**config.mk**
```make
export PLATFORM = asap7
export DESIGN_NAME = univ_reg_seq
export DESIGN_NICKNAME = d
export VERILOG_FILES = /design/src/rtl/univ_reg_seq_pkg.sv /design/src/rtl/univ_reg_alu.sv /design/src/rtl/univ_reg_seq.sv
export SDC_FILE = /design/constraint.sdc
export NUM_CORES = 1
export LEC_CHECK = 0
export BUFFER_PORTS_ARGS = -buffer_cell BUFx4_ASAP7_75t_R
export CAP_MARGIN = 20
export CELL_PAD_IN_SITES_DETAIL_PLACEMENT = 1
export CELL_PAD_IN_SITES_GLOBAL_PLACEMENT = 1
export CORE_MARGIN = 1
export CORE_UTILIZATION = 44
export CORNER = TC
export CTS_CLUSTER_DIAMETER = 50
export DETAILED_ROUTE_END_ITERATION = 12
export HOLD_SLACK_MARGIN = 3.0
export PLACE_DENSITY = 0.87
export RECOVER_POWER = 50
export SETUP_SLACK_MARGIN = 15.0
export SYNTH_ARGS = -nofsm -noshare
export SYNTH_HDL_FRONTEND = slang
export SYNTH_HIERARCHICAL = 1
export SYNTH_MINIMUM_KEEP_SIZE = 0
export SYNTH_SLANG_ARGS = --single-unit
```
**constraint.sdc**
```tcl
# times in ps, capacitances in fF
create_clock -name clk -period 370 [get_ports clk]
set_input_delay 18.5 -clock clk [delete_from_list [all_inputs] [get_ports clk]]
set_output_delay 18.5 -clock clk [all_outputs]
set_load 3 [all_outputs]
```
**src/rtl/univ_reg_seq_pkg.sv**
```systemverilog
// Shared definitions for the universal register / auto-repeat sequencer.
//   - MODE_* : operation select encodings for the 3-bit mode input.
//   - state_e: sequencer FSM state encoding.
//   - is_seq_mode(): true for modes that the sequencer may repeat.
package univ_reg_seq_pkg;

    localparam logic [2:0] MODE_HOLD = 3'b000;
    localparam logic [2:0] MODE_LOAD = 3'b001;
    localparam logic [2:0] MODE_SHL  = 3'b010;
    localparam logic [2:0] MODE_SHR  = 3'b011;
    localparam logic [2:0] MODE_ROTL = 3'b100;
    localparam logic [2:0] MODE_ROTR = 3'b101;
    localparam logic [2:0] MODE_INC  = 3'b110;
    localparam logic [2:0] MODE_DEC  = 3'b111;

    typedef enum logic {
        ST_IDLE = 1'b0,
        ST_RUN  = 1'b1
    } state_e;

    // HOLD and LOAD are not repeatable; everything from SHL upwards is.
    function automatic logic is_seq_mode(input logic [2:0] m);
        return m[2] | m[1];
    endfunction

endpackage

```
**src/rtl/univ_reg_alu.sv**
```systemverilog
// Combinational next-value logic of the universal register.
// Ports:
//   mode      - operation select (see univ_reg_seq_pkg MODE_*)
//   A         - current register contents
//   I         - parallel load data
//   sin_l     - serial bit entering the LSB on shift-left
//   sin_r     - serial bit entering the MSB on shift-right
//   next_A    - register value after the operation
//   next_cout - shifted/rotated-out bit, carry or borrow (0 for HOLD/LOAD)
module univ_reg_alu
    import univ_reg_seq_pkg::*;
#(
    parameter int WIDTH = 4
) (
    input  logic [2:0]       mode,
    input  logic [WIDTH-1:0] A,
    input  logic [WIDTH-1:0] I,
    input  logic             sin_l,
    input  logic             sin_r,
    output logic [WIDTH-1:0] next_A,
    output logic             next_cout
);

    // One extra bit on the adder exposes carry (INC) and borrow (DEC) directly.
    logic [WIDTH:0] inc_w;
    logic [WIDTH:0] dec_w;

    assign inc_w = {1'b0, A} + (WIDTH+1)'(1);
    assign dec_w = {1'b0, A} - (WIDTH+1)'(1);

    always_comb begin
        next_A    = A;
        next_cout = 1'b0;
        case (mode)
            MODE_HOLD: begin
                next_A    = A;
                next_cout = 1'b0;
            end
            MODE_LOAD: begin
                next_A    = I;
                next_cout = 1'b0;
            end
            MODE_SHL: begin
                next_A    = {A[WIDTH-2:0], sin_l};
                next_cout = A[WIDTH-1];
            end
            MODE_SHR: begin
                next_A    = {sin_r, A[WIDTH-1:1]};
                next_cout = A[0];
            end
            MODE_ROTL: begin
                next_A    = {A[WIDTH-2:0], A[WIDTH-1]};
                next_cout = A[WIDTH-1];
            end
            MODE_ROTR: begin
                next_A    = {A[0], A[WIDTH-1:1]};
                next_cout = A[0];
            end
            MODE_INC: begin
                next_A    = inc_w[WIDTH-1:0];
                next_cout = inc_w[WIDTH];
            end
            MODE_DEC: begin
                next_A    = dec_w[WIDTH-1:0];
                next_cout = dec_w[WIDTH];
            end
            default: begin
                next_A    = A;
                next_cout = 1'b0;
            end
        endcase
    end

endmodule

```
**src/rtl/univ_reg_seq.sv**
```systemverilog
// Universal register with an auto-repeat sequencer.
// Executes HOLD/LOAD/SHL/SHR/ROTL/ROTR/INC/DEC every clock, or, on start,
// repeats a latched operation cnt times with a busy/done handshake.
// Ports:
//   clk   - rising-edge clock
//   rst   - asynchronous active-low reset
//   mode  - operation select
//   I     - parallel load data
//   sin_l - serial input for shift-left (enters LSB), sampled live in RUN
//   sin_r - serial input for shift-right (enters MSB), sampled live in RUN
//   start - request auto-repeat of mode, cnt times
//   cnt   - repeat count
//   A     - register contents
//   cout  - shifted/rotated-out bit, carry or borrow
//   busy  - sequencer running
//   done  - one-cycle pulse at sequence end
module univ_reg_seq
    import univ_reg_seq_pkg::*;
#(
    parameter int               WIDTH   = 4,
    parameter logic [WIDTH-1:0] RST_VAL = '0,
    localparam int              CNT_W   = $clog2(WIDTH + 1)
) (
    input  logic             clk,
    input  logic             rst,
    input  logic [2:0]       mode,
    input  logic [WIDTH-1:0] I,
    input  logic             sin_l,
    input  logic             sin_r,
    input  logic             start,
    input  logic [CNT_W-1:0] cnt,
    output logic [WIDTH-1:0] A,
    output logic             cout,
    output logic             busy,
    output logic             done
);

    state_e           state_q;
    logic [WIDTH-1:0] a_q;
    logic             cout_q;
    logic             busy_q;
    logic             done_q;
    logic [2:0]       op_q;
    logic [CNT_W-1:0] rem_q;

    logic [2:0]       alu_mode;
    logic [WIDTH-1:0] alu_a;
    logic             alu_cout;

    // While running, the latched operation replaces the live mode input.
    assign alu_mode = (state_q == ST_RUN) ? op_q : mode;

    univ_reg_alu #(
        .WIDTH (WIDTH)
    ) u_alu (
        .mode      (alu_mode),
        .A         (a_q),
        .I         (I),
        .sin_l     (sin_l),
        .sin_r     (sin_r),
        .next_A    (alu_a),
        .next_cout (alu_cout)
    );

    always_ff @(posedge clk or negedge rst) begin
        if (!rst) begin
            state_q <= ST_IDLE;
            a_q     <= RST_VAL;
            cout_q  <= 1'b0;
            busy_q  <= 1'b0;
            done_q  <= 1'b0;
            op_q    <= MODE_HOLD;
            rem_q   <= '0;
        end else begin
            done_q <= 1'b0;
            case (state_q)
                ST_IDLE: begin
                    if (start && is_seq_mode(mode)) begin
                        // Accepting edge leaves A and cout untouched.
                        if (cnt == '0) begin
                            done_q <= 1'b1;
                        end else begin
                            op_q    <= mode;
                            rem_q   <= cnt;
                            state_q <= ST_RUN;
                            busy_q  <= 1'b1;
                        end
                    end else begin
                        a_q    <= alu_a;
                        cout_q <= alu_cout;
                    end
                end
                ST_RUN: begin
                    a_q    <= alu_a;
                    cout_q <= alu_cout;
                    rem_q  <= rem_q - CNT_W'(1);
                    if (rem_q == CNT_W'(1)) begin
                        state_q <= ST_IDLE;
                        busy_q  <= 1'b0;
                        done_q  <= 1'b1;
                    end
                end
                default: begin
                    state_q <= ST_IDLE;
                    busy_q  <= 1'b0;
                end
            endcase
        end
    end

    assign A    = a_q;
    assign cout = cout_q;
    assign busy = busy_q;
    assign done = done_q;

endmodule

```
==> flow_summary.json, run 1 <==
{
  "critPathTopFamily": "compound AO/OA/AOI/OAI gates",
  "path_buf_inv": 1,
  "cp-start-kind": "flop",
  "powerDensity_mw_per_mm2": 20900,
  "p_sw_uw": 185,
  "rsz0062_at_grt": "false",
  "end_kind": "flop",
  "synthesis.instances": 141,
  "io_buffers": 21,
  "hold_violations": 0,
  "async_flop_share_pct": 100,
  "seq_power_share_pct": 22.4,
  "worst_slew_pin_slew_ps": 105,
  "ys_seq_area_share_pct": 30.7,
  "cp_slowest_cell": "DFFASRHQNx1",
  "setup_viol": 0,
  "drtIter0Drc": 27,
  "r2r_slack_ps": 34,
  "vias": 1418,
  "clkSinkCount": 14,
  "r2r-start": "state_q",
  "finClkSkew_ps": 3.36,
  "grt_pass1_wl_um": 597,
  "relSlewSlack_pct": 67.3,
  "grt_overflow": 0,
  "drtPass1Iterations": 4,
  "clk_pin_slew_ps": 25,
  "synth_top_cell_by_area": "DFFASRHQNx1",
  "maxCapViolations": 0,
  "p_int_uw": 254,
  "grtUsageTotal_pct": 6.91,
  "dpl_cell_area_sq_um": 20.3,
  "worstPathMaxFanout": 12,
  "cts_root_buffer": "BUFx2",
  "synth.area.top_cells": "DFFASRHQNx1 (31%), AO21x1 (10%), AND2x2 (6.6%)",
  "cts_buffers": 3,
  "r2r_cells": 8,
  "dpl_worst_slack_ps": 38.2,
  "fp-row-count": 22,
  "cp.arrival_ps": 375,
  "clock_latency_ps": 43,
  "yosysWarningCount": 33,
  "layout_setup_ws_ps": 33.7,
  "totalWireLength_um": 354,
  "hp-class": "primary input to async pin",
  "power_frac_comb_pct": 70.5,
  "ant_nets": 0,
  "crit_chain": "NOR2x1 > AO21x1 > INVx1 > OR3x1 > NAND2x1 > AO222x2 > AO21x1 > AO21x2",
  "die-height_um": 8.27,
  "avgSynthCellArea_sq_um": 0.123,
  "area_growth_pct": 21.9,
  "cts_resized": 0,
  "clock.fmax_ghz": 2.97,
  "floorplan.initialDensity_pct": 46.8,
  "vias_per_cell": 6.42,
  "slowest_delay_ps": 87,
  "drc": 0,
  "status": "finished, final reports clean",
  "grt_pass1_vias": 1320,
  "synth_ff_type": "DFFASRHQNx1",
  "synth_seq_cells": 14,
  "final_area_sq_um": 21.1,
  "htree_levels": 1,
  "ioPinCount": 22,
  "ys_types": 33,
  "r2r-end": "A[1]",
  "cts_buffer_depth": 2,
  "dpl.hpwl_um": 275,
  "wl_per_cell_um": 1.60,
  "grt_max_degree": 15,
  "finalCritPeriodShare_pct": 90.9,
  "leakagePower_nw": 15.1,
  "p_clk_share_pct": 7.2,
  "worstSetupPathType": "flop to flop",
  "nets": 193,
  "netlist.area_leader.share_pct": 30.7,
  "fin_crit_ps": 336,
  "ir_drop_mv": 4.48,
  "p_sw_share_pct": 42.1,
  "cts_tree": "done",
  "coreArea_sq_um": 36.9,
  "netlist_area_sq_um": 17.3,
  "drv_slew": 0,
  "cts_setup_buffers": 0,
  "drive_above_1_share_pct": 38.4,
  "crit_top_cell": "AO21x1",
  "hold_buffers": 3,
  "die_area_sq_um": 68.3,
  "crit_required_ps": 408,
  "dieWidth_um": 8.27,
  "n_antenna_cell": 0,
  "place_congestion": 0.480,
  "final.setup.tns_ps": 0
}
metrics by stage:
step                      total power, mW  std cells  utilization, %  hold slack (ps)
after CTS                           0.439        219            56.7             3.24
after global placement              0.403        212            55.0             24.9
after detailed placement            0.408        212            55.0             24.8
after global routing                0.458        221            57.1             12.0
after floorplan                     0.381        154               -            -2.66
final                               0.439        221            57.1             12.5
routing by layer:
layer	routed length, um	track usage (%)	vias to the layer above	part of all wire (%)
M4	26	2.46	14	7.3
M3	175	13.6	77	49
M7	0	0	-	0
M5	9	1.74	0	2.5
M1	-	-	547	-
M2	142	15.8	780	40
M6	0	0	0	0
cell type report:
type / instances / area, sq um
fill: 293 / 15.8
multi-input combinational: 99 / 9.91
sequential: 14 / 5.31
timing repair buffer: 29 / 2.77
tap: 44 / 1.28
inverter: 17 / 0.773
tie: 14 / 0.612
clock buffer: 4 / 0.394
synthesized netlist by cell type, types with 3 or more instances:
cell type and n:
AOI21x1 6, OA21x2 3, DFFASRHQNx1 14, AO21x1 20, AND3x1 9, AO21x2 6, BUFx6f 3, INVx1 15
NOR2x1 9, NAND2x1 6, AND2x2 13, OR4x1 3, OA211x2 3, OR3x1 4, BUFx3 3
worst max-delay path by stage:
stage / startpoint / endpoint / slack, ps / depth (start not counted)
final: state_q / A[1] / 34 / 8
after global routing: state_q / A[1] / 23 / 8
after CTS: state_q / A[1] / 37 / 8
after detailed placement: state_q / A[1] / 38 / 8
after global placement: state_q / A[1] / 44 / 8
after floorplan: state_q / A[3] / 52 / 9
worst register-to-register path: stages (launching register included):
cell,delay [ps]
DFFASRHQNx1,87
NOR2x1,23
AO21x1,53
INVx1,46
OR3x1,27
NAND2x1,10
AO222x2,39
AO21x1,24
AO21x2,24
kinds of logic (layout without fill, tap and decap cells):
kind of cell | after synthesis | after routing | synth area share (%)
buffers and inverters | 27 | 50 | 11.6
flip-flops | 14 | 14 | 30.7
other | 1 | 14 | 0.253
XOR/XNOR | 2 | 2 | 1.86
AO/OA/AOI/OAI | 48 | 48 | 30.0
AND/OR/NAND/NOR | 49 | 49 | 25.6
flip-flops by register name, summed over array words and instances, names as in the netlist:
signal,flops
A,4
op_q,3
rem_q,3
busy,1
cout,1
done,1
state_q,1
power by group through the flow:
stage	sequential (mW)	combinational, mW	clock [mW]
global route	0.0997	0.325	0.0332
global placement	0.0982	0.305	0
detailed placement	0.0998	0.309	0
floorplan	0.0944	0.286	0
finish	0.0982	0.310	0.0315
CTS	0.0981	0.309	0.0318
cells in the final DEF (no fill, tap or decap), drive strengths merged, types with 4 or more instances in the layout:
| master | instances |
|---|---|
| BUF | 33 |
| AO21 | 26 |
| INV | 17 |
| DFFASRHQN | 14 |
| TIEHI | 14 |
| AND2 | 13 |
| NOR2 | 9 |
| AND3 | 9 |
| NAND2 | 6 |
| AOI21 | 6 |
| OR3 | 4 |
| OR4 | 4 |
Note: power is estimated with default switching activity, not from simulation.
==> run 2: changes to the inputs <==
--- a/config.mk
+++ b/config.mk
@@ -9,10 +9,11 @@
 export CAP_MARGIN = 20
 export CELL_PAD_IN_SITES_DETAIL_PLACEMENT = 1
 export CELL_PAD_IN_SITES_GLOBAL_PLACEMENT = 1
+export CORE_ASPECT_RATIO = 0.8
 export CORE_MARGIN = 1
 export CORE_UTILIZATION = 44
 export CORNER = TC
-export CTS_CLUSTER_DIAMETER = 50
+export CTS_CLUSTER_DIAMETER = 40
 export DETAILED_ROUTE_END_ITERATION = 12
 export HOLD_SLACK_MARGIN = 3.0
 export PLACE_DENSITY = 0.87
==> flow_summary.json, run 2 (synthesis results as in run 1) <==
{
  "status": "finished, final reports clean",
  "setup_viol": 0,
  "die_area_sq_um": 68.5,
  "cp.arrival_ps": 373,
  "totalWireLength_um": 362,
  "largest_reg_flops": 4,
  "drive_above_1_share_pct": 38.8,
  "cts_buffer_depth": 2,
  "power_frac_comb_pct": 70.6,
  "layout_setup_ws_ps": 36.9,
  "dpl.hpwl_um": 294,
  "hold_violations": 0,
  "r2r_cells": 8,
  "fp-row-count": 20,
  "grt_pass1_wl_um": 607,
  "p_total_uw": 444,
  "grt_pass1_vias": 1396,
  "seq_power_share_pct": 22.1,
  "p_sw_uw": 188,
  "clock_latency_ps": 43,
  "grt_max_degree": 15,
  "crit_chain": "NOR2x1 > AO21x1 > INVx1 > OR3x1 > NAND2x1 > AO222x2 > AO21x1 > AO21x2",
  "p_int_uw": 257,
  "drv_slew": 0,
  "fin_crit_ps": 333,
  "clock.fmax_ghz": 3.00,
  "final_cell_mix": "BUFx4 (21), AO21x1 (20), INVx1 (15)",
  "grtUsageTotal_pct": 6.99,
  "cts_buffers": 3,
  "wl_m4_um": 31,
  "die-height_um": 7.60,
  "p_sw_share_pct": 42.3,
  "ir_drop_mv": 4.37,
  "htree_levels": 1,
  "hp-class": "primary input to async pin",
  "fin_hold_ws_ps": 13.0,
  "grt_overflow": 0,
  "crit_required_ps": 410,
  "cp-start-kind": "flop",
  "cts_tree": "done",
  "worstSetupPathType": "flop to flop",
  "leakagePower_nw": 15.2,
  "cp_slowest_cell": "DFFASRHQNx1",
  "cts_resized": 0,
  "floorplan.initialDensity_pct": 45.9,
  "finalCritPeriodShare_pct": 90.0,
  "dpl_worst_slack_ps": 39.0,
  "end_kind": "flop",
  "relSlewSlack_pct": 68.7,
  "place_congestion": 0.489,
  "finClkSkew_ps": 3.61,
  "clkSinkCount": 14,
  "maxCapViolations": 0,
  "vias": 1385,
  "coreArea_sq_um": 37.6,
  "ant_nets": 0,
  "mostFrequentLayoutCell": "BUFx4",
  "clk_pin_slew_ps": 28,
  "route.m3.wl_um": 188,
  "instances_no_fill": 218,
  "powerDensity_mw_per_mm2": 21100,
  "nets": 194,
  "p_clk_share_pct": 7.3,
  "n_fill_cell": 314,
  "slowest_delay_ps": 87,
  "ioPinCount": 22,
  "n_antenna_cell": 0,
  "area_growth_pct": 21.7,
  "drtIter0Drc": 38,
  "io_buffers": 21,
  "worst_slew_pin_slew_ps": 100,
  "dp.cells": 209,
  "drtPass1Iterations": 2,
  "worstPathMaxFanout": 12,
  "rsz0062_at_grt": "false",
  "drc": 0,
  "crit_top_cell": "AO21x1",
  "final.setup.tns_ps": 0,
  "vias_per_cell": 6.35,
  "m2_length_um": 128,
  "dieWidth_um": 9.01,
  "cts_root_buffer": "BUFx2",
  "wl_per_cell_um": 1.66
}
run 2: changes by cell type in the layout (fill, tap and decap cells not counted), sizes merged:
cell | previous run | this run
BUF | 33 | 34
run 2: area by class of cell:
cell class | instances | area, sq um | area share, %
timing repair buffer | 30 | 2.86 | 13.6
clock buffer | 4 | 0.394 | 1.87
tie | 14 | 0.612 | 2.91
inverter | 17 | 0.773 | 3.68
sequential | 14 | 5.31 | 25.2
tap | 40 | 1.17 | 5.55
multi-input combinational | 99 | 9.91 | 47.2
run 2: routing by layer:
layer / track usage [%] / share of wire [%]
M2: 14.3 / 35
M3: 15.3 / 52
M4: 2.59 / 8.6
M5: 1.77 / 3.6
M6: 0 / 0
M7: 0 / 0
run 2: timing repair:
item / 4_1_cts / 5_1_grt
endpoints found under the hold margin: 17 / 0
setup buffers: 0 / 0
hold buffers: 5 / 0
run 2: path summary, 6_finish.rpt:
kind / from / to / slack (ps)
hold / removal: rst / busy / 13
min in group clk: cnt[1] / rem_q[1] / 16
setup reg to reg: state_q / A[1] / 37
setup / recovery: state_q / A[1] / 37
max in group asynchronous: rst / op_q[0] / 336
hold reg to reg: busy / busy / 56
run 2: metrics by stage:
step	cell area, sq um	utilization [%]
final	21.0	55.9
after CTS	21.0	55.9
after global routing	21.0	55.9
after floorplan	17.8	-
after global placement	20.3	53.9
after detailed placement	20.3	53.9
run 2: critical path: cells and delay by family, from the launching register on:
family / cells / cell delay, ps
AO/OA/AOI/OAI: 4 / 140
flip-flops: 1 / 87
AND/OR/NAND/NOR: 3 / 59
buffers and inverters: 1 / 44
run 2: power by group through the flow:
stage | sequential [mW] | clock, mW | combinational, mW
floorplan | 0.0944 | 0 | 0.286
global placement | 0.0981 | 0 | 0.306
detailed placement | 0.0996 | 0 | 0.313
CTS | 0.0982 | 0.0332 | 0.314
global route | 0.0994 | 0.0343 | 0.328
finish | 0.0981 | 0.0326 | 0.314
==> run 3: changes to the inputs <==
--- a/config.mk
+++ b/config.mk
@@ -15,7 +15,7 @@
 export CORNER = TC
 export CTS_CLUSTER_DIAMETER = 40
 export DETAILED_ROUTE_END_ITERATION = 12
-export HOLD_SLACK_MARGIN = 3.0
+export HOLD_SLACK_MARGIN = 15.0
 export PLACE_DENSITY = 0.87
 export RECOVER_POWER = 50
 export SETUP_SLACK_MARGIN = 15.0
==> flow_summary.json, run 3 (synthesis results as in run 1) <==
{
  "ioPinCount": 22,
  "grt_overflow": 0,
  "hold_violations": 0,
  "worstPathMaxFanout": 12,
  "relSlewSlack_pct": 68.5,
  "p_sw_share_pct": 42.2,
  "die-height_um": 7.60,
  "floorplan.initialDensity_pct": 45.9,
  "drtPass1Iterations": 2,
  "p_int_uw": 257,
  "final_cell_mix": "BUFx4 (21), AO21x1 (20), INVx1 (15)",
  "seq_power_share_pct": 22.0,
  "maxCapViolations": 0,
  "power_frac_comb_pct": 70.6,
  "status": "finished, final reports clean",
  "dieWidth_um": 9.01,
  "leakagePower_nw": 15.4,
  "totalWireLength_um": 364,
  "mostFrequentLayoutCell": "BUFx4",
  "vias": 1394,
  "hp-class": "primary input to flop",
  "layout_setup_ws_ps": 37.5,
  "worstSetupPathType": "flop to flop",
  "setup_viol": 0,
  "area_growth_pct": 23.0,
  "nets": 197,
  "p_sw_uw": 188,
  "dpl.hpwl_um": 294,
  "clk_pin_slew_ps": 27,
  "die_area_sq_um": 68.5,
  "drv_slew": 0,
  "cp_slowest_cell": "DFFASRHQNx1",
  "fp-row-count": 20,
  "slowest_delay_ps": 87,
  "dpl_worst_slack_ps": 39.0,
  "crit_top_cell": "AO21x1",
  "hold_buffers": 6,
  "powerDensity_mw_per_mm2": 20900,
  "cts_root_buffer": "BUFx2",
  "drive_above_1_share_pct": 39.8,
  "finalCritPeriodShare_pct": 89.9,
  "r2r-start": "state_q",
  "hold_start": "mode[0]",
  "cp.arrival_ps": 373,
  "cts_tree": "done",
  "p_clk_share_pct": 7.3,
  "ir_drop_mv": 4.37,
  "clock.fmax_ghz": 3.01,
  "end_kind": "flop",
  "finClkSkew_ps": 3.62,
  "clkSinkCount": 14,
  "clock_latency_ps": 43,
  "vias_per_cell": 6.31,
  "coreArea_sq_um": 37.6,
  "grt_pass1_wl_um": 609,
  "cts_setup_buffers": 0,
  "cts_resized": 0,
  "drc": 0,
  "cp-start-kind": "flop",
  "wl_per_cell_um": 1.65,
  "rsz0062_at_grt": "false",
  "crit_required_ps": 410,
  "cp-startpoint": "state_q",
  "fin_crit_ps": 332,
  "n_antenna_cell": 0,
  "grt_pass1_vias": 1399,
  "io_buffers": 21,
  "htree_levels": 1,
  "crit_chain": "NOR2x1 > AO21x1 > INVx1 > OR3x1 > NAND2x1 > AO222x2 > AO21x1 > AO21x2",
  "final.setup.tns_ps": 0,
  "cts_buffer_depth": 2,
  "worst_slew_pin_slew_ps": 101,
  "place_congestion": 0.489,
  "largest_reg_flops": 4,
  "grtUsageTotal_pct": 7.00,
  "cts_buffers": 3,
  "ant_nets": 0,
  "drtIter0Drc": 27,
  "grt_max_degree": 15
}
## run 3: changes by cell type in the layout (fill, tap and decap cells not counted)
| cell | delta |
|---|---|
| BUFx2 | +3 |
## run 3: worst max-delay path: cells and delay by family (launching register included)
kind | cells | cell delay [ps]
buffers and inverters | 1 | 44
AOI/OAI and AO/OA | 4 | 139
DFF | 1 | 87
and+or+nand+nor | 3 | 59
## run 3: cell type report
| class | instances | area, sq um |
|---|---|---|
| Sequential cell | 14 | 5.31 |
| Tie cell | 14 | 0.612 |
| Multi-Input combinational cell | 99 | 9.91 |
| Timing Repair Buffer | 33 | 3.08 |
| Fill cell | 315 | 16.4 |
| Inverter | 17 | 0.773 |
| Clock buffer | 4 | 0.394 |
| Tap cell | 40 | 1.17 |
## run 3: worst paths after layout
check,endpoint,slack [ps],depth (start not counted)
max,A[1],38,8
min,op_q[0],19,3
max reg2reg,A[1],38,8
min reg2reg,busy,56,1
max in group asynchronous,op_q[0],320,4
min in group asynchronous,busy,28,4
## run 3: metal layers
layer	up-vias	track usage, %	routed length, um
M1	555	-	-
M2	748	14.5	128
M3	74	15.3	192
M4	17	2.59	31
M5	0	1.65	12
M6	0	0	0
M7	-	0	0
## run 3: stage by stage
stage          hold WS [ps]  std cells  utilization, %  instance area (sq um)  power, mW
5_1_grt                18.1        221            56.5                   21.2      0.462
3_5_place_dp           25.9        209            53.9                   20.3      0.413
4_1_cts                15.7        219            56.1                   21.1      0.446
3_3_place_gp           25.2        209            53.9                   20.3      0.405
2_1_floorplan         -2.66        154               -                   17.8      0.381
6_report               19.0        221            56.5                   21.2      0.445
## run 3: power groups by stage
stage / logic [mW] / registers [mW] / clock network [mW]
5_1_grt: 0.328 / 0.0994 / 0.0343
3_5_place_dp: 0.313 / 0.0996 / 0
6_report: 0.314 / 0.0981 / 0.0326
3_3_place_gp: 0.306 / 0.0981 / 0
2_1_floorplan: 0.286 / 0.0944 / 0
4_1_cts: 0.314 / 0.0982 / 0.0332
